<file path="src/rtl/axi_cmd_pkg.sv">
// Shared definitions for the single-outstanding AXI command manager.
//  - state_e       : manager FSM states
//  - resp_t        : AXI BRESP/RRESP encoding plus the two codes the manager generates itself
//  - cnt_width()   : bit width needed to count up to a given limit (at least 1 bit)
package axi_cmd_pkg;

    typedef enum logic [2:0] {
        IDLE,
        WR,
        WR_B,
        RD_A,
        RD_D,
        RSP
    } state_e;

    typedef logic [1:0] resp_t;

    localparam resp_t RESP_OKAY   = 2'b00;
    localparam resp_t RESP_SLVERR = 2'b10;

    localparam int TIMEOUT_CYC_DEFAULT = 255;

    function automatic int cnt_width(input int max_count);
        if (max_count < 2) begin
            return 1;
        end
        return $clog2(max_count + 1);
    endfunction

endpackage

</file>
<file path="src/rtl/axi_cmd_manager_if.sv">
// Single-beat AXI bus between the command manager (master modport) and a
// subordinate (slave modport). Carries the AW, W, B, AR and R channels.
//  Parameters: DATA_WIDTH (wdata/rdata), ADDR_WIDTH (awaddr/araddr)
interface axi_cmd_manager_if
    import axi_cmd_pkg::*;
#(
    parameter int DATA_WIDTH = 8,
    parameter int ADDR_WIDTH = 8
) ();

    logic [ADDR_WIDTH-1:0] awaddr;
    logic                  awvalid;
    logic                  awready;

    logic [DATA_WIDTH-1:0] wdata;
    logic                  wvalid;
    logic                  wready;
    logic                  wlast;

    resp_t                 bresp;
    logic                  bvalid;
    logic                  bready;

    logic [ADDR_WIDTH-1:0] araddr;
    logic                  arvalid;
    logic                  arready;

    logic [DATA_WIDTH-1:0] rdata;
    resp_t                 rresp;
    logic                  rvalid;
    logic                  rready;
    logic                  rlast;

    modport master (
        output awaddr, awvalid, wdata, wvalid, wlast, bready, araddr, arvalid, rready,
        input  awready, wready, bresp, bvalid, arready, rdata, rresp, rvalid, rlast
    );

    modport slave (
        input  awaddr, awvalid, wdata, wvalid, wlast, bready, araddr, arvalid, rready,
        output awready, wready, bresp, bvalid, arready, rdata, rresp, rvalid, rlast
    );

endinterface

</file>
<file path="src/rtl/axi_timeout_cnt.sv">
// Saturating watchdog counter.
//  clk, rst_n : clock, asynchronous active-low reset
//  clear      : force count to zero (has priority over enable)
//  enable     : count up by one per cycle, stopping at MAX_COUNT
//  expired    : count has reached MAX_COUNT while enabled; never set when MAX_COUNT is 0
module axi_timeout_cnt
    import axi_cmd_pkg::*;
#(
    parameter int MAX_COUNT = TIMEOUT_CYC_DEFAULT
) (
    input  logic clk,
    input  logic rst_n,
    input  logic clear,
    input  logic enable,
    output logic expired
);

    localparam int            W     = cnt_width(MAX_COUNT);
    localparam logic [W-1:0]  LIMIT = W'(MAX_COUNT);

    logic [W-1:0] cnt_q;
    logic [W-1:0] cnt_d;

    always_comb begin
        cnt_d = cnt_q;
        if (clear) begin
            cnt_d = '0;
        end else if (enable && (cnt_q != LIMIT)) begin
            cnt_d = cnt_q + W'(1);
        end
    end

    always_ff @(posedge clk or negedge rst_n) begin
        if (!rst_n) begin
            cnt_q <= '0;
        end else begin
            cnt_q <= cnt_d;
        end
    end

    // A limit of zero means the watchdog is switched off.
    assign expired = (MAX_COUNT != 0) && enable && (cnt_q == LIMIT);

endmodule

</file>
<file path="src/rtl/axi_cmd_manager.sv">
// Single-outstanding AXI manager: turns a simple command/response handshake into
// one single-beat AXI write (AW/W/B) or read (AR/R) and returns data/status.
// A watchdog aborts a transaction the subordinate never finishes.
//  s_axi_clk, s_axi_resetn : clock, asynchronous active-low reset
//  cmd_*                   : command in (valid/ready, write, addr, wdata)
//  rsp_*                   : response out (valid/ready, rdata, resp, timeout)
//  m_axi                   : AXI master port (all outputs registered)
module axi_cmd_manager
    import axi_cmd_pkg::*;
#(
    parameter int DATA_WIDTH  = 8,
    parameter int ADDR_WIDTH  = 8,
    parameter int TIMEOUT_CYC = TIMEOUT_CYC_DEFAULT
) (
    input  logic                  s_axi_clk,
    input  logic                  s_axi_resetn,

    input  logic                  cmd_valid,
    output logic                  cmd_ready,
    input  logic                  cmd_write,
    input  logic [ADDR_WIDTH-1:0] cmd_addr,
    input  logic [DATA_WIDTH-1:0] cmd_wdata,

    output logic                  rsp_valid,
    input  logic                  rsp_ready,
    output logic [DATA_WIDTH-1:0] rsp_rdata,
    output resp_t                 rsp_resp,
    output logic                  rsp_timeout,

    axi_cmd_manager_if.master     m_axi
);

    state_e                state_q, state_d;
    logic                  cmd_ready_q, cmd_ready_d;
    logic                  awvalid_q, awvalid_d;
    logic                  wvalid_q, wvalid_d;
    logic                  aw_done_q, aw_done_d;
    logic                  w_done_q, w_done_d;
    logic                  arvalid_q, arvalid_d;
    logic                  bready_q, bready_d;
    logic                  rready_q, rready_d;
    logic [ADDR_WIDTH-1:0] addr_q, addr_d;
    logic [DATA_WIDTH-1:0] wdata_q, wdata_d;
    logic                  rsp_valid_q, rsp_valid_d;
    logic [DATA_WIDTH-1:0] rsp_rdata_q, rsp_rdata_d;
    resp_t                 rsp_resp_q, rsp_resp_d;
    logic                  rsp_timeout_q, rsp_timeout_d;

    logic                  cmd_accept;
    logic                  busy;
    logic                  expired;
    logic                  abort;

    // cmd_ready_q is only ever set in IDLE, so it alone qualifies the accept.
    assign cmd_accept = cmd_valid && cmd_ready_q;
    assign busy       = (state_q == WR) || (state_q == WR_B) ||
                        (state_q == RD_A) || (state_q == RD_D);

    axi_timeout_cnt #(
        .MAX_COUNT (TIMEOUT_CYC)
    ) u_timeout (
        .clk     (s_axi_clk),
        .rst_n   (s_axi_resetn),
        .clear   (cmd_accept),
        .enable  (busy),
        .expired (expired)
    );

    always_comb begin
        state_d       = state_q;
        cmd_ready_d   = cmd_ready_q;
        awvalid_d     = awvalid_q;
        wvalid_d      = wvalid_q;
        aw_done_d     = aw_done_q;
        w_done_d      = w_done_q;
        arvalid_d     = arvalid_q;
        bready_d      = bready_q;
        rready_d      = rready_q;
        addr_d        = addr_q;
        wdata_d       = wdata_q;
        rsp_valid_d   = rsp_valid_q;
        rsp_rdata_d   = rsp_rdata_q;
        rsp_resp_d    = rsp_resp_q;
        rsp_timeout_d = rsp_timeout_q;
        abort         = 1'b0;

        case (state_q)
            IDLE: begin
                cmd_ready_d = 1'b1;
                if (cmd_accept) begin
                    cmd_ready_d = 1'b0;
                    addr_d      = cmd_addr;
                    wdata_d     = cmd_wdata;
                    if (cmd_write) begin
                        state_d   = WR;
                        awvalid_d = 1'b1;
                        wvalid_d  = 1'b1;
                        aw_done_d = 1'b0;
                        w_done_d  = 1'b0;
                    end else begin
                        state_d   = RD_A;
                        arvalid_d = 1'b1;
                    end
                end
            end

            WR: begin
                // AW and W retire independently, in any order or together.
                if (awvalid_q && m_axi.awready) begin
                    awvalid_d = 1'b0;
                    aw_done_d = 1'b1;
                end
                if (wvalid_q && m_axi.wready) begin
                    wvalid_d = 1'b0;
                    w_done_d = 1'b1;
                end
                if (aw_done_d && w_done_d) begin
                    state_d  = WR_B;
                    bready_d = 1'b1;
                end else if (expired) begin
                    abort = 1'b1;
                end
            end

            WR_B: begin
                if (m_axi.bvalid) begin
                    bready_d      = 1'b0;
                    rsp_valid_d   = 1'b1;
                    rsp_rdata_d   = '0;
                    rsp_resp_d    = m_axi.bresp;
                    rsp_timeout_d = 1'b0;
                    state_d       = RSP;
                end else if (expired) begin
                    abort = 1'b1;
                end
            end

            RD_A: begin
                if (m_axi.arready) begin
                    arvalid_d = 1'b0;
                    rready_d  = 1'b1;
                    state_d   = RD_D;
                end else if (expired) begin
                    abort = 1'b1;
                end
            end

            RD_D: begin
                if (m_axi.rvalid) begin
                    rready_d      = 1'b0;
                    rsp_valid_d   = 1'b1;
                    rsp_rdata_d   = m_axi.rdata;
                    // A single-beat read must be the last beat; anything else is an error.
                    rsp_resp_d    = m_axi.rlast ? m_axi.rresp : RESP_SLVERR;
                    rsp_timeout_d = 1'b0;
                    state_d       = RSP;
                end else if (expired) begin
                    abort = 1'b1;
                end
            end

            RSP: begin
                if (rsp_ready) begin
                    rsp_valid_d = 1'b0;
                    cmd_ready_d = 1'b1;
                    state_d     = IDLE;
                end
            end

            default: begin
                state_d = IDLE;
            end
        endcase

        // Watchdog abort: withdraw every AXI valid/ready and report an error.
        if (abort) begin
            awvalid_d     = 1'b0;
            wvalid_d      = 1'b0;
            arvalid_d     = 1'b0;
            bready_d      = 1'b0;
            rready_d      = 1'b0;
            rsp_valid_d   = 1'b1;
            rsp_rdata_d   = '0;
            rsp_resp_d    = RESP_SLVERR;
            rsp_timeout_d = 1'b1;
            state_d       = RSP;
        end
    end

    always_ff @(posedge s_axi_clk or negedge s_axi_resetn) begin
        if (!s_axi_resetn) begin
            state_q       <= IDLE;
            cmd_ready_q   <= 1'b0;
            awvalid_q     <= 1'b0;
            wvalid_q      <= 1'b0;
            aw_done_q     <= 1'b0;
            w_done_q      <= 1'b0;
            arvalid_q     <= 1'b0;
            bready_q      <= 1'b0;
            rready_q      <= 1'b0;
            addr_q        <= '0;
            wdata_q       <= '0;
            rsp_valid_q   <= 1'b0;
            rsp_rdata_q   <= '0;
            rsp_resp_q    <= RESP_OKAY;
            rsp_timeout_q <= 1'b0;
        end else begin
            state_q       <= state_d;
            cmd_ready_q   <= cmd_ready_d;
            awvalid_q     <= awvalid_d;
            wvalid_q      <= wvalid_d;
            aw_done_q     <= aw_done_d;
            w_done_q      <= w_done_d;
            arvalid_q     <= arvalid_d;
            bready_q      <= bready_d;
            rready_q      <= rready_d;
            addr_q        <= addr_d;
            wdata_q       <= wdata_d;
            rsp_valid_q   <= rsp_valid_d;
            rsp_rdata_q   <= rsp_rdata_d;
            rsp_resp_q    <= rsp_resp_d;
            rsp_timeout_q <= rsp_timeout_d;
        end
    end

    assign cmd_ready     = cmd_ready_q;
    assign rsp_valid     = rsp_valid_q;
    assign rsp_rdata     = rsp_rdata_q;
    assign rsp_resp      = rsp_resp_q;
    assign rsp_timeout   = rsp_timeout_q;

    assign m_axi.awaddr  = addr_q;
    assign m_axi.awvalid = awvalid_q;
    assign m_axi.wdata   = wdata_q;
    assign m_axi.wvalid  = wvalid_q;
    assign m_axi.wlast   = wvalid_q;
    assign m_axi.bready  = bready_q;
    assign m_axi.araddr  = addr_q;
    assign m_axi.arvalid = arvalid_q;
    assign m_axi.rready  = rready_q;

endmodule
</file>
<file path="src/flat_wrapper.sv">
// flat-port wrapper written by rule: the top's interface ports become plain ports
module axi_cmd_manager_flat import axi_cmd_pkg::*;
#(
    parameter int DATA_WIDTH  = 8,
    parameter int ADDR_WIDTH  = 8,
    parameter int TIMEOUT_CYC = TIMEOUT_CYC_DEFAULT
)
  (s_axi_clk, s_axi_resetn, cmd_valid, cmd_ready, cmd_write, cmd_addr, cmd_wdata, rsp_valid, rsp_ready, rsp_rdata, rsp_resp, rsp_timeout, m_axi_awaddr, m_axi_awvalid, m_axi_wdata, m_axi_wvalid, m_axi_wlast, m_axi_bready, m_axi_araddr, m_axi_arvalid, m_axi_rready, m_axi_awready, m_axi_wready, m_axi_bresp, m_axi_bvalid, m_axi_arready, m_axi_rdata, m_axi_rresp, m_axi_rvalid, m_axi_rlast);
  axi_cmd_manager_if #(.DATA_WIDTH(DATA_WIDTH), .ADDR_WIDTH(ADDR_WIDTH)) m_axi_i ();
  input  logic s_axi_clk;
  input  logic s_axi_resetn;
  input  logic cmd_valid;
  output logic cmd_ready;
  input  logic cmd_write;
  input  logic [ADDR_WIDTH-1:0] cmd_addr;
  input  logic [DATA_WIDTH-1:0] cmd_wdata;
  output logic rsp_valid;
  input  logic rsp_ready;
  output logic [DATA_WIDTH-1:0] rsp_rdata;
  output resp_t rsp_resp;
  output logic rsp_timeout;
  output wire logic [$bits(m_axi_i.awaddr)-1:0] m_axi_awaddr;
  output wire logic [$bits(m_axi_i.awvalid)-1:0] m_axi_awvalid;
  output wire logic [$bits(m_axi_i.wdata)-1:0] m_axi_wdata;
  output wire logic [$bits(m_axi_i.wvalid)-1:0] m_axi_wvalid;
  output wire logic [$bits(m_axi_i.wlast)-1:0] m_axi_wlast;
  output wire logic [$bits(m_axi_i.bready)-1:0] m_axi_bready;
  output wire logic [$bits(m_axi_i.araddr)-1:0] m_axi_araddr;
  output wire logic [$bits(m_axi_i.arvalid)-1:0] m_axi_arvalid;
  output wire logic [$bits(m_axi_i.rready)-1:0] m_axi_rready;
  input wire logic [$bits(m_axi_i.awready)-1:0] m_axi_awready;
  input wire logic [$bits(m_axi_i.wready)-1:0] m_axi_wready;
  input wire logic [$bits(m_axi_i.bresp)-1:0] m_axi_bresp;
  input wire logic [$bits(m_axi_i.bvalid)-1:0] m_axi_bvalid;
  input wire logic [$bits(m_axi_i.arready)-1:0] m_axi_arready;
  input wire logic [$bits(m_axi_i.rdata)-1:0] m_axi_rdata;
  input wire logic [$bits(m_axi_i.rresp)-1:0] m_axi_rresp;
  input wire logic [$bits(m_axi_i.rvalid)-1:0] m_axi_rvalid;
  input wire logic [$bits(m_axi_i.rlast)-1:0] m_axi_rlast;
  assign m_axi_awaddr = m_axi_i.awaddr;
  assign m_axi_awvalid = m_axi_i.awvalid;
  assign m_axi_wdata = m_axi_i.wdata;
  assign m_axi_wvalid = m_axi_i.wvalid;
  assign m_axi_wlast = m_axi_i.wlast;
  assign m_axi_bready = m_axi_i.bready;
  assign m_axi_araddr = m_axi_i.araddr;
  assign m_axi_arvalid = m_axi_i.arvalid;
  assign m_axi_rready = m_axi_i.rready;
  assign m_axi_i.awready = m_axi_awready;
  assign m_axi_i.wready = m_axi_wready;
  assign m_axi_i.bresp = m_axi_bresp;
  assign m_axi_i.bvalid = m_axi_bvalid;
  assign m_axi_i.arready = m_axi_arready;
  assign m_axi_i.rdata = m_axi_rdata;
  assign m_axi_i.rresp = m_axi_rresp;
  assign m_axi_i.rvalid = m_axi_rvalid;
  assign m_axi_i.rlast = m_axi_rlast;
  axi_cmd_manager #(.DATA_WIDTH(DATA_WIDTH), .ADDR_WIDTH(ADDR_WIDTH), .TIMEOUT_CYC(TIMEOUT_CYC)) u_core (.s_axi_clk(s_axi_clk), .s_axi_resetn(s_axi_resetn), .cmd_valid(cmd_valid), .cmd_ready(cmd_ready), .cmd_write(cmd_write), .cmd_addr(cmd_addr), .cmd_wdata(cmd_wdata), .rsp_valid(rsp_valid), .rsp_ready(rsp_ready), .rsp_rdata(rsp_rdata), .rsp_resp(rsp_resp), .rsp_timeout(rsp_timeout), .m_axi(m_axi_i));
endmodule
</file>
<file path="config.mk">
export PLATFORM = asap7
export DESIGN_NAME = axi_cmd_manager_flat
export DESIGN_NICKNAME = d
export VERILOG_FILES = /design/src/rtl/axi_cmd_pkg.sv /design/src/rtl/axi_cmd_manager_if.sv /design/src/rtl/axi_timeout_cnt.sv /design/src/rtl/axi_cmd_manager.sv /design/src/flat_wrapper.sv
export SDC_FILE = /design/constraint.sdc
export NUM_CORES = 1
export LEC_CHECK = 0
export BUFFER_PORTS_ARGS = -buffer_cell BUFx4_ASAP7_75t_R
export CAP_MARGIN = 25
export CORE_UTILIZATION = 45
export CORNER = BC
export DETAILED_ROUTE_END_ITERATION = 8
export HOLD_SLACK_MARGIN = 10.0
export PLACE_DENSITY = 0.71
export SETUP_SLACK_MARGIN = 50.0
export SLEW_MARGIN = 20
export SYNTH_ARGS = -nofsm -noshare
export SYNTH_HDL_FRONTEND = slang
export SYNTH_HIERARCHICAL = 1
export SYNTH_MINIMUM_KEEP_SIZE = 0
export SYNTH_SLANG_ARGS = --single-unit
</file>
<file path="constraint.sdc">
# times in ps, capacitances in fF
create_clock -name s_axi_clk -period 370 [get_ports s_axi_clk]
set_input_delay 92.5 -clock s_axi_clk [delete_from_list [all_inputs] [get_ports s_axi_clk]]
set_output_delay 92.5 -clock s_axi_clk [all_outputs]
set_load 10 [all_outputs]
</file>
==> results of run 1 <==
[final cells by class]
cell class / count / area (um2)
Fill cell: 465 / 31.9
Tie cell: 47 / 2.06
Clock inverter: 2 / 0.146
Inverter: 50 / 2.25
Multi-Input combinational cell: 152 / 15.9
Clock buffer: 6 / 0.437
Tap cell: 66 / 1.92
Timing Repair Buffer: 87 / 8.85
Sequential cell: 47 / 17.8
[cell usage after synthesis, types with 2 or more instances]
library cell / count
INVx2: 2
NAND2x2: 3
DFFASRHQNx1: 47
TIEHIx1: 2
OR3x1: 7
AO22x2: 8
INVx1: 47
OA211x2: 5
BUFx3: 3
NAND2x1: 11
OR4x1: 3
OA21x2: 13
OR5x1: 2
BUFx6f: 3
OR2x2: 5
OA22x2: 4
AO21x1: 28
AND4x1: 4
NOR2x1: 19
BUFx4f: 2
BUFx2: 10
OAI21x1: 13
OR4x2: 2
AND3x1: 9
AOI21x1: 5
[through the flow]
| stage | hold slack [ps] | utilization (%) | cells | setup slack, ps |
|---|---|---|---|---|
| 3_3_place_gp | 39.5 | 59.7 | 447 | 60.1 |
| 5_1_grt | 41.8 | 60.7 | 457 | 61.2 |
| 6_report | 40.7 | 60.7 | 457 | 70.3 |
| 4_1_cts | 40.8 | 60.7 | 457 | 72.5 |
| 2_1_floorplan | 38.0 | - | 314 | 81.0 |
| 3_5_place_dp | 40.0 | 59.7 | 447 | 55.3 |
[flip-flops by register name, summed over array words and instances, names as in the netlist]
signal	cells
u_core/m_axi.bready	1
u_core/cmd_ready	1
u_core/rsp_rdata	8
u_core/m_axi.araddr	8
u_core/rsp_resp	2
u_core/m_axi.wlast	1
u_core/u_timeout/cnt_q	8
u_core/rsp_timeout	1
u_core/m_axi.wdata	8
u_core/m_axi.rready	1
u_core/w_done_q	1
u_core/state_q	3
u_core/m_axi.awvalid	1
u_core/aw_done_q	1
u_core/rsp_valid	1
u_core/m_axi.arvalid	1
[cells in the final DEF, fill, tap and decap left out, types with 2 or more instances in the layout]
cell type     n
OAI21x1      13
NAND2x1      11
DFFASRHQNx1  47
NAND2x2       3
INVx2         2
AO21x1       28
OR2x2         5
OA21x2       13
OA22x2        4
OR4x1         3
AOI21x1       5
INVx1        47
OR5x1         2
AO22x2        8
OR3x1         7
OR4x2         2
AND4x1        4
AND3x1        9
BUFx2         6
INVx3         3
BUFx4        81
OA211x2       5
NOR2x1       19
BUFx3         5
TIEHIx1      47
[power groups by stage]
stage / logic, mW / registers [mW] / clock network (mW)
final: 0.918 / 0.341 / 0.0891
after floorplan: 0.736 / 0.347 / 0
after CTS: 0.922 / 0.341 / 0.0897
after detailed placement: 0.909 / 0.347 / 0
after global routing: 0.950 / 0.346 / 0.0948
after global placement: 0.906 / 0.345 / 0
[cells by family (layout without fill, tap and decap cells)]
logic type      count (synthesis)  count (layout)  synth area share (%)
compound gates                 79              79                  23.1
simple gates                   72              72                  18.6
buf+inv                        68             145                  10.4
flops                          47              47                  47.3
other cells                     2              47                 0.232
xor+xnor                        1               1                 0.425
[path summary, 6_finish.rpt]
path / from / to / slack, ps / cells after the start
setup reg to reg: u_core/state_q[1] / u_core/rsp_rdata[6] / 70 / 11
hold reg to reg: u_core/rsp_resp[0] / u_core/rsp_resp[0] / 41 / 1
max in group asynchronous: s_axi_resetn / u_core/m_axi.wdata[5] / 284 / 1
setup / recovery: u_core/state_q[1] / u_core/rsp_rdata[6] / 70 / 11
hold / removal: u_core/rsp_resp[0] / u_core/rsp_resp[0] / 41 / 1
min in group asynchronous: s_axi_resetn / u_core/m_axi.rready / 59 / 1
[worst reg2reg max path, stage by stage (launching register included)]
cell,delay (ps)
DFFASRHQNx1,53
NAND2x2,19
XNOR2x2,29
INVx1,19
OR5x1,42
NOR2x1,18
INVx1,21
NAND2x1,12
AO21x1,24
OAI21x1,20
BUFx3,22
AO22x2,19
[routing by layer]
metal  vias to the layer above  wire length (um)  track usage [%]
M1                        1075                 -                -
M2                        1509               303             18.2
M3                         173               332             13.8
M4                          49                70             2.29
M5                           0                42             2.75
M6                           0                 0                0
M7                           -                 0                0
[repair_timing]
action,in CTS,in global routing
endpoints found under the hold margin,0,0
endpoints found under the setup margin,1,0
setup buffers,2,0
==> run summary, run 1 <==
- status: finished clean
- number of nets in the final layout: 429
- Total Wirelength: 748 um
- critical path startpoint category: flip-flop
- leakage power total: 24.0 nW
- TNS Setup: 0 ps
- data arrival time of the critical path: 339 ps
- Num Clock Sinks: 47
- number of max-slew violations in the final report: 0
- Area growth, synth to finish: 30.9%
- Placer Congestion: 0.525
- final-report hold violation count: 0
- estimated wirelength of the detail-placed design: 585 um
- insertion delay of the later-clocked pin in the worst-skew pair: 42 ps
- vertical extent of the die: 11.2 um
- peak ir drop on the vdd network: 0.00781 V
- number of instances in the synthesized netlist: 269
- Max clock buf depth: 2
- starting density of the core: 46.4%
- cell area after synthesis: 37.7 um2
- number of buffers inserted for hold repair after clock tree synthesis: 0
- post-synthesis register bit count: 47
- Worst Tran Pin Value: 88.5 ps
- Final Instance Area: 49.4 um2
- final count of negative-setup-slack endpoints: 0
- share of power burned in combinational logic: 68.1%
- cell-internal power: 666 uW
- peak clock frequency supported by timing: 3340 MHz
- routed wirelength normalized by instance count: 1.64 um
- share of the yosys chip area belonging to registers: 47.3%
- biggest area contributors in the synthesized netlist: DFFASRHQNx1, AO21x1, INVx1
- largest net degree at the start of global routing: 48
- Critical Path RT: 409 ps
- kind of cell with the highest combined delay on the critical path: simple AND/OR/NAND/NOR gates
- max-capacitance violation count: 0
- power per unit of standard cell area: 27,300 nW/um2
- clock group share of total power: 6.6%
- final critical-path required period: 300 ps
- Net Sw Power: 682 uW
- DRC violations left: 0
- clock buffers created by TritonCTS: 5
- CP Buf/Inv Count: 3
- count of boundary I/O pins: 82
- switching share of power: 50.6%
- most prevalent standard cell on the critical path: INVx1
- Global Route Usage Sum: 7.50%
- leading register cell type out of synthesis: DFFASRHQNx1
- Clock transition at path regs: 33 ps
- cells along the critical path: NAND2x2, XNOR2x2, INVx1, OR5x1, NOR2x1, INVx1, NAND2x1, AO21x1, OAI21x1, BUFx3, AO22x2
- total number of yosys warnings: 34
- clock tree from TritonCTS: done
- Port Buffers: 81
- clock tree root driver cell: BUFx2
- number of gates given a new drive strength after cts: 0
- share of the clock period used by the worst path after layout: 81.0%
- most area-hungry cell type in the Yosys netlist: DFFASRHQNx1
- antenna-violating nets left: 0
- Worst Path Max Fanout: 6
- Unique masters post-synth: 37
- DP Area: 48.6 um2
- full die area: 124 um2
- via density per instance: 6.14
- fraction of layout cells with a size suffix above 1: 37.3%
- Setup crit end kind: flip-flop
- proportion of register bits with asynchronous set or reset after synthesis: 100%
- vias in the first global route: 2,658
- first-pass GRT wire length: 1.22 mm
- grt total ovfl: 0
- num rows: 33
- overall power: 1.35 mW
- type of the worst setup path: reg2reg
- remaining max-slew budget at the tightest pin: 72.3%
- diode count: 0
- Worst Hold Class: reg2reg
- total number of vias: 2,806
- CTS H-tree depth: 2
- 1st-pass router iterations: 4
- syn_area_per_cell: 0.140 um2
- delay contributed by the slowest stage of the critical path: 53 ps
- floorplan core area: 81.3 um2
- setup repair after global routing missed its margin: false
- width of the die: 11.2 um
- share of Yosys cell area claimed by the top area cell type: 47.3%
- Max stage delay cell, worst path: DFFASRHQNx1
- initial DRC count: 50
- Clock Skews: 4.56 ps
- part of the power in registers: 25.3%
Note: power is estimated with default switching activity, not from simulation.
==> run 2: changes to the inputs <==
==> constraint.sdc (replaced) <==
# times in ps, capacitances in fF
create_clock -name s_axi_clk -period 310 [get_ports s_axi_clk]
set_input_delay 77.5 -clock s_axi_clk [delete_from_list [all_inputs] [get_ports s_axi_clk]]
set_output_delay 77.5 -clock s_axi_clk [all_outputs]
set_load 10 [all_outputs]
==> run 2 against run 1 <==
  * Non-clock buffer count up 14
  * Clock power up 18%
  * First-iteration DRC count up 140%
  * Largest power group unchanged
  * Register-to-register slack worse by 23 ps
  * Final cell count up 3.1%
  * Largest cell class unchanged
  * Fmax up 14%
  * Cell area up 2.7%
  * Critical path type unchanged
  * Total power up 23%
  * Die area unchanged
  * Critical endpoint is now u_core/rsp_resp[0]
==> run summary, run 2 (synthesis gave the netlist of run 1 again) <==
- status: finished clean, unchanged
- critical path startpoint category: flip-flop, unchanged
- wire length on M4: 79 um, was 70 um
- Worst Reg-to-Reg Cells: 11, unchanged
- CTS H-tree depth: 2, unchanged
- Area growth, synth to finish: 34.5%, was 30.9%
- final-report hold violation count: 0, unchanged
- vias in the first global route: 2,744, was 2,658
- sum of M3 wire segment lengths after detailed routing: 349 um, was 332 um
- initial DRC count: 120, was 50
- RR Startpoint: u_core/state_q[1], unchanged
- clock tree root driver cell: BUFx2, unchanged
- routed wirelength normalized by instance count: 1.64 um, about the same
- clock buffers created by TritonCTS: 5, unchanged
- 1st-pass router iterations: 4, unchanged
- peak clock frequency supported by timing: 3800 MHz, was 3340 MHz
- cells along the critical path: NAND2x2, XNOR2x2, INVx3, OR5x1, NOR2x1, INVx2, NAND2x1, AO21x2, OAI21x1, BUFx3, AOI21x1, was NAND2x2, XNOR2x2, INVx1, OR5x1, NOR2x1, INVx1, NAND2x1, AO21x1, OAI21x1, BUFx3, AO22x2
- detailed-routing wirelength on M2: 308 um, was 303 um
- estimated wirelength of the detail-placed design: 586 um, was 585 um
- fraction of layout cells with a size suffix above 1: 40.7%, was 37.3%
- power per unit of standard cell area: 32,700 nW/um2, was 27,300 nW/um2
- Setup crit end kind: flip-flop, unchanged
- Clock Skews: 5.54 ps, was 4.56 ps
- via density per instance: 6.11, was 6.14
- type of the worst setup path: reg2reg, unchanged
- Worst Path Max Fanout: 5, was 6
- remaining max-slew budget at the tightest pin: 70.9%, was 72.3%
- Num Clock Sinks: 47, unchanged
- r2r endpoint: u_core/rsp_resp[0], was u_core/rsp_rdata[6]
- Critical Path RT: 337 ps, was 409 ps
- Clock transition at path regs: 32 ps, was 33 ps
- antenna-violating nets left: 0, unchanged
- peak ir drop on the vdd network: 0.00903 V, was 0.00781 V
- startpoint of the worst hold path: u_core/rsp_resp[0], unchanged
- data arrival time of the critical path: 290 ps, was 339 ps
- post-placement setup slack: 19.0 ps, was 55.3 ps
- final critical-path required period: 263 ps, was 300 ps
- total number of vias: 2,876, was 2,806
- clock tree from TritonCTS: done, unchanged
- full die area: 124 um2, unchanged
- Final Instance Area: 50.7 um2, was 49.4 um2
- fill count: 455, was 465
- flop-to-flop setup slack: 47 ps, was 70 ps
- starting density of the core: 46.4%, unchanged
- max-capacitance violation count: 0, unchanged
- DP Area: 48.7 um2, was 48.6 um2
- CP Buf/Inv Count: 3, unchanged
- hold-critical path depth: 1, unchanged
- Global Route Usage Sum: 7.82%, was 7.50%
- width of the die: 11.2 um, unchanged
- floorplan core area: 81.3 um2, unchanged
- area taken by flip-flops and latches: 17.8 um2, unchanged
- insertion delay of the later-clocked pin in the worst-skew pair: 43 ps, was 42 ps
- most common library cell in the layout ignoring fill and taps: BUFx4, unchanged
- number of nets in the final layout: 443, was 429
- TNS Setup: 0 ps, unchanged
- count of boundary I/O pins: 82, unchanged
- Placer Congestion: 0.555, was 0.525
- vertical extent of the die: 11.2 um, unchanged
- DRC violations left: 0, unchanged
- number of max-slew violations in the final report: 0, unchanged
- diode count: 0, unchanged
- Final Worst Setup Slack: 47.1 ps, was 70.3 ps
- Total Wirelength: 773 um, was 748 um
- Port Buffers: 81, unchanged
- setup repair after global routing missed its margin: true, was false
- combined area of the multi-input logic cells: 16.0 um2, was 15.9 um2
- leakage power total: 25.9 nW, was 24.0 nW
- kind of cell with the highest combined delay on the critical path: simple AND/OR/NAND/NOR gates, unchanged
- delay contributed by the slowest stage of the critical path: 54 ps, was 53 ps
- largest net degree at the start of global routing: 48, unchanged
- share of the clock period used by the worst path after layout: 84.8%, was 81.0%
- worst hold endpoint: u_core/rsp_resp[0], unchanged
- Worst Hold Class: reg2reg, unchanged
- Max stage delay cell, worst path: DFFASRHQNx1, unchanged
- commonest cells after routing, fill and taps aside: BUFx4, DFFASRHQNx1, TIEHIx1, was BUFx4, INVx1, DFFASRHQNx1, TIEHIx1, AO21x1
- first-pass GRT wire length: 1.28 mm, was 1.22 mm
- num rows: 33, unchanged
- grt total ovfl: 0, unchanged
- number of gates on the worst path with buffers counted: 11, unchanged
- Worst Tran Pin Value: 93.1 ps, was 88.5 ps
- Max clock buf depth: 2, unchanged
- final count of negative-setup-slack endpoints: 0, unchanged
==> run 2: changes by cell type in the layout (fill, tap and decap cells not counted), sizes merged <==
| cell | delta |
|---|---|
| BUF | +14 |
==> run 2: worst max-delay path by stage <==
stage,startpoint,end
CTS,u_core/state_q[1],u_core/rsp_resp[0]
global route,u_core/state_q[1],u_core/rsp_resp[0]
finish,u_core/state_q[1],u_core/rsp_resp[0]
floorplan,u_core/state_q[0],u_core/state_q[2]
global placement,u_core/state_q[0],u_core/rsp_resp[0]
detailed placement,u_core/state_q[0],u_core/rsp_resp[0]
==> run 2: final cells by class <==
| class | instances | area share [%] |
|---|---|---|
| sequential | 47 | 35.1 |
| multi-input combinational | 152 | 31.5 |
| timing repair buffer | 101 | 19.9 |
| inverter | 50 | 4.51 |
| tie | 47 | 4.05 |
| tap | 66 | 3.79 |
| clock buffer | 6 | 0.862 |
| clock inverter | 2 | 0.287 |
==> run 2: layer usage <==
metal | track usage, % | part of all wire [%] | up-vias
M1 | - | - | 1103
M2 | 18.4 | 40 | 1564
M3 | 14.7 | 45 | 171
M4 | 2.74 | 10 | 38
M5 | 2.61 | 4.5 | 0
M6 | 0 | 0 | 0
M7 | 0 | 0 | -
==> run 2: power breakdown <==
part	switching, mW	total [mW]	internal [mW]
sequential	0.0607	0.404	0.343
clock	0.0756	0.105	0.0299
combinational	0.693	1.15	0.454
total	0.829	1.66	0.827
==> run 2: timing repair <==
action,in CTS,in global routing
setup endpoints to repair,19,14
pin swaps,6,3
setup buffers,10,5
hold buffers,0,0
resized for setup,0,2
gates cloned,0,0
==> run 2: worst reg2reg max path: stages (launching register included) <==
cell,delay (ps)
DFFASRHQNx1,54
NAND2x2,15
XNOR2x2,26
INVx3,6
OR5x1,36
NOR2x1,18
INVx2,13
NAND2x1,9
AO21x2,20
OAI21x1,20
BUFx3,22
AOI21x1,10
==> run 2: stage by stage <==
| stage | instances | hold slack, ps | total power, mW | utilization [%] |
|---|---|---|---|---|
| 2_1_floorplan | 314 | 38.0 | 1.30 | - |
| 3_3_place_gp | 448 | 39.8 | 1.50 | 59.9 |
| 3_5_place_dp | 448 | 40.0 | 1.51 | 59.9 |
| 4_1_cts | 466 | 40.7 | 1.65 | 61.8 |
| 5_1_grt | 471 | 40.6 | 1.71 | 62.4 |
| 6_report | 471 | 40.8 | 1.66 | 62.4 |
==> run 3: changes to the inputs <==
--- a/config.mk
+++ b/config.mk
@@ -5,13 +5,14 @@
 export SDC_FILE = /design/constraint.sdc
 export NUM_CORES = 1
 export LEC_CHECK = 0
+export ABC_AREA = 1
 export BUFFER_PORTS_ARGS = -buffer_cell BUFx4_ASAP7_75t_R
 export CAP_MARGIN = 25
 export CORE_UTILIZATION = 45
 export CORNER = BC
 export DETAILED_ROUTE_END_ITERATION = 8
 export HOLD_SLACK_MARGIN = 10.0
-export PLACE_DENSITY = 0.71
+export PLACE_DENSITY = 0.73
 export SETUP_SLACK_MARGIN = 50.0
 export SLEW_MARGIN = 20
 export SYNTH_ARGS = -nofsm -noshare
==> constraint.sdc (replaced) <==
# times in ps, capacitances in fF
create_clock -name s_axi_clk -period 220 [get_ports s_axi_clk]
set_input_delay 55 -clock s_axi_clk [delete_from_list [all_inputs] [get_ports s_axi_clk]]
set_output_delay 55 -clock s_axi_clk [all_outputs]
set_load 10 [all_outputs]
==> run 3 against run 2 <==
  * The flow now finishes with violations (setup timing)
  * Sequential power up 41%
  * Routed wire length is 18% higher
  * Largest cell class is now multi-input combinational cells
  * Non-clock buffer count rose by 61
  * First-iteration DRC count decreased by 57%
  * Register-to-register slack worse by 55 ps
  * Combinational power is 86% higher
  * Die area grew 9.2%
  * Worst setup slack worse by 55 ps
  * Cell area grew 27%
  * Utilization up 8.4 points
  * Critical path type unchanged
  * Via count up 17%
==> run summary, run 3 <==
- total number of yosys warnings: 34, unchanged
- remaining max-slew budget at the tightest pin: 65.0%, was 70.9%
- Clock Skews: 6.06 ps, was 5.54 ps
- clock tree from TritonCTS: done, unchanged
- final-report hold violation count: 0, unchanged
- total number of vias: 3,368, was 2,876
- syn_area_per_cell: 0.134 um2, was 0.140 um2
- parity-gate share of the synthesized area counting xor and xnor cells: 0.765%, was 0.425%
- most common library cell in the layout ignoring fill and taps: BUFx3, was BUFx4
- floorplan core area: 90.8 um2, was 81.3 um2
- leakage power total: 38.4 nW, was 25.9 nW
- clock tree root driver cell: BUFx2, unchanged
- count of boundary I/O pins: 82, unchanged
- biggest area contributors in the synthesized netlist: DFFASRHQNx1, OAI21x1, INVx1, was DFFASRHQNx1, AO21x1, INVx1
- Placer Congestion: 0.518, was 0.555
- first-pass GRT wire length: 1.48 mm, was 1.28 mm
- share of Yosys cell area claimed by the top area cell type: 42.5%, was 47.3%
- routed wirelength normalized by instance count: 1.57 um, was 1.64 um
- num rows: 35, was 33
- final worst hold slack: 13.9 ps, was 40.8 ps
- peak ir drop on the vdd network: 0.0145 V, was 0.00903 V
- Final Worst Setup Slack: -8.07 ps, was 47.1 ps
- top cells by count, synth: INVx1, DFFASRHQNx1, OAI21x1, was DFFASRHQNx1, INVx1, AO21x1
- Global Route Usage Sum: 8.35%, was 7.82%
- clock group share of total power: 5.6%, was 6.4%
- share of the yosys chip area belonging to registers: 42.5%, was 47.3%
- antenna-violating nets left: 0, unchanged
- RR Startpoint: u_core/state_q[0], was u_core/state_q[1]
- Net Sw Power: 1.44 mW, was 829 uW
- dominant cell by count in the synthesized netlist: INVx1
- Setup crit end kind: flip-flop, unchanged
- Total Wirelength: 914 um, was 773 um
- failing checks: setup timing
- type of the worst setup path: reg2reg, unchanged
- grt total ovfl: 0, unchanged
- dpl cells: 530, was 448
- number of nets in the final layout: 551, was 443
- share of power burned in combinational logic: 74.5%, was 69.3%
- largest family of logic cells by synthesized area: simple AND/OR/NAND/NOR gates, was compound AO/OA/AOI/OAI gates
- share of the clock period used by the worst path after layout: 104%, was 84.8%
- post-layout util: 70.8%, was 62.4%
- estimated wirelength of the detail-placed design: 683 um, was 586 um
- power per unit of standard cell area: 44,700 nW/um2, was 32,700 nW/um2
- initial DRC count: 51, was 120
- post-synthesis register bit count: 47, unchanged
- width of the die: 11.7 um, was 11.2 um
- starting density of the core: 46.2%, was 46.4%
- r2r endpoint: u_core/rsp_rdata[3], was u_core/rsp_resp[0]
- via density per instance: 5.78, was 6.11
- vertical extent of the die: 11.7 um, was 11.2 um
- max-capacitance violation count: 0, unchanged
- commonest cells after routing, fill and taps aside: BUFx3, BUFx6f, DFFASRHQNx1, TIEHIx1, INVx1, was BUFx4, DFFASRHQNx1, TIEHIx1
- status: finished, violations left, was finished clean
- data arrival time of the critical path: 267 ps, was 290 ps
- final critical-path required period: 228 ps, was 263 ps
- final count of negative-setup-slack endpoints: 10, was 0
- adder-cell share of the synthesized area: 0%, unchanged
- most area-hungry cell type in the Yosys netlist: DFFASRHQNx1, unchanged
- Worst Path Max Fanout: 8, was 5
- DRC violations left: 0, unchanged
- leading register cell type out of synthesis: DFFASRHQNx1, unchanged
- Clock transition at path regs: 35 ps, was 32 ps
- Num Clock Sinks: 47, unchanged
- number of instances in the synthesized netlist: 314, was 269
- Max clock buf depth: 2, unchanged
- cell area after synthesis: 41.9 um2, was 37.7 um2
- largest net degree at the start of global routing: 48, unchanged
- Area growth, synth to finish: 53.3%, was 34.5%
- Critical Path RT: 258 ps, was 337 ps
- full die area: 136 um2, was 124 um2
- Final Instance Area: 64.3 um2, was 50.7 um2
- setup repair after global routing missed its margin: true, unchanged
- peak clock frequency supported by timing: 4380 MHz, was 3800 MHz
- post-synthesis compound-gate area fraction: 20.6%, was 23.1%
- share of synthesized cell area in and, or, nand and nor gates: 25.2%, was 18.6%
- Unique masters post-synth: 28, was 37
- Worst Tran Pin Value: 112 ps, was 93.1 ps
- flop-to-flop setup slack: -8 ps, was 47 ps
- non-filler instance count after layout: 583, was 471
- Worst Reg-to-Reg Cells: 9, was 11
- fraction of layout cells with a size suffix above 1: 45.6%, was 40.7%
- 1st-pass router iterations: 4, unchanged
- switching share of power: 50.2%, was 50.1%
- Worst Hold Class: in2async, was reg2reg
- Port Buffers: 81, unchanged
- CTS H-tree depth: 2, unchanged
- cell-internal power: 1.43 mW, was 827 uW
- post-placement setup slack: -8.82 ps, was 19.0 ps
- critical path startpoint category: flip-flop, unchanged
- vias in the first global route: 3,352, was 2,744
- insertion delay of the later-clocked pin in the worst-skew pair: 45 ps, was 43 ps
- part of the power in registers: 19.9%, was 24.4%
- clock buffers created by TritonCTS: 5, unchanged
- proportion of register bits with asynchronous set or reset after synthesis: 100%, unchanged
- DP Area: 56.3 um2, was 48.7 um2
- diode count: 0, unchanged
- number of max-slew violations in the final report: 0, unchanged
-- run 3: metal layers --
| layer | GRT usage (%) | up-vias | wire (um) |
|---|---|---|---|
| M6 | 0 | 0 | 0 |
| M1 | - | 1329 | - |
| M2 | 17.0 | 1814 | 316 |
| M5 | 3.73 | 0 | 58 |
| M3 | 17.7 | 171 | 468 |
| M7 | 0 | - | 0 |
| M4 | 2.36 | 54 | 71 |
-- run 3: worst max-delay path: stages, from the launching register on --
cell,delay (ps)
DFFASRHQNx1,54
NAND2x2,15
XOR2x2,29
AND3x4,21
NAND2x2,10
AOI21x1,29
NOR2x2,12
BUFx6f,20
NAND3x1,17
OAI21x1,11
-- run 3: cells by family after synthesis --
kind of cell           Yosys count
AND/OR/NAND/NOR                100
buffers and inverters           84
AO/OA/AOI/OAI                   79
flip-flops                      47
XOR/XNOR                         2
other                            2
-- run 3: repair_timing --
action	CTS	global route
hold buffers	0	0
pin swaps	27	10
gates cloned	2	0
setup buffers	33	10
setup endpoints to repair	88	88
resized for setup	121	5
-- run 3: area by class of cell --
type	instances	area, um2
repair buffers	162	17.8
clock buffers	5	0.365
multi-input cells	182	20.5
tie cells	47	2.06
fillers	459	26.6
flip-flops and latches	47	17.8
well taps	70	2.04
clock inverters	3	0.277
inverters	67	3.40
-- run 3: power groups by stage --
stage / Clock (mW) / Combinational (mW) / Sequential, mW
6_report: 0.161 / 2.14 / 0.571
5_1_grt: 0.170 / 2.21 / 0.580
4_1_cts: 0.162 / 2.10 / 0.571
3_5_place_dp: 0 / 1.76 / 0.577
3_3_place_gp: 0 / 1.75 / 0.574
2_1_floorplan: 0 / 1.35 / 0.567
-- run 3: worst max path at each step --
stage,startpoint,endpoint,slack [ps],cells past startpoint
finish,u_core/state_q[0],u_core/rsp_rdata[3],-8,9
global route,u_core/state_q[0],u_core/rsp_rdata[3],-14,9
CTS,u_core/state_q[0],u_core/rsp_rdata[0],-9,8
detailed placement,u_core/state_q[1],u_core/rsp_rdata[0],-9,8
global placement,u_core/state_q[1],u_core/rsp_rdata[2],-1,8
floorplan,u_core/state_q[1],u_core/rsp_rdata[0],-23,9
-- run 3: metrics by stage --
step / TNS, ps / total power [mW]
final: -34.0 / 2.88
after CTS: -67.7 / 2.83
after global routing: -153 / 2.96
after global placement: -8.54 / 2.32
after floorplan: -274 / 1.92
after detailed placement: -78.8 / 2.34
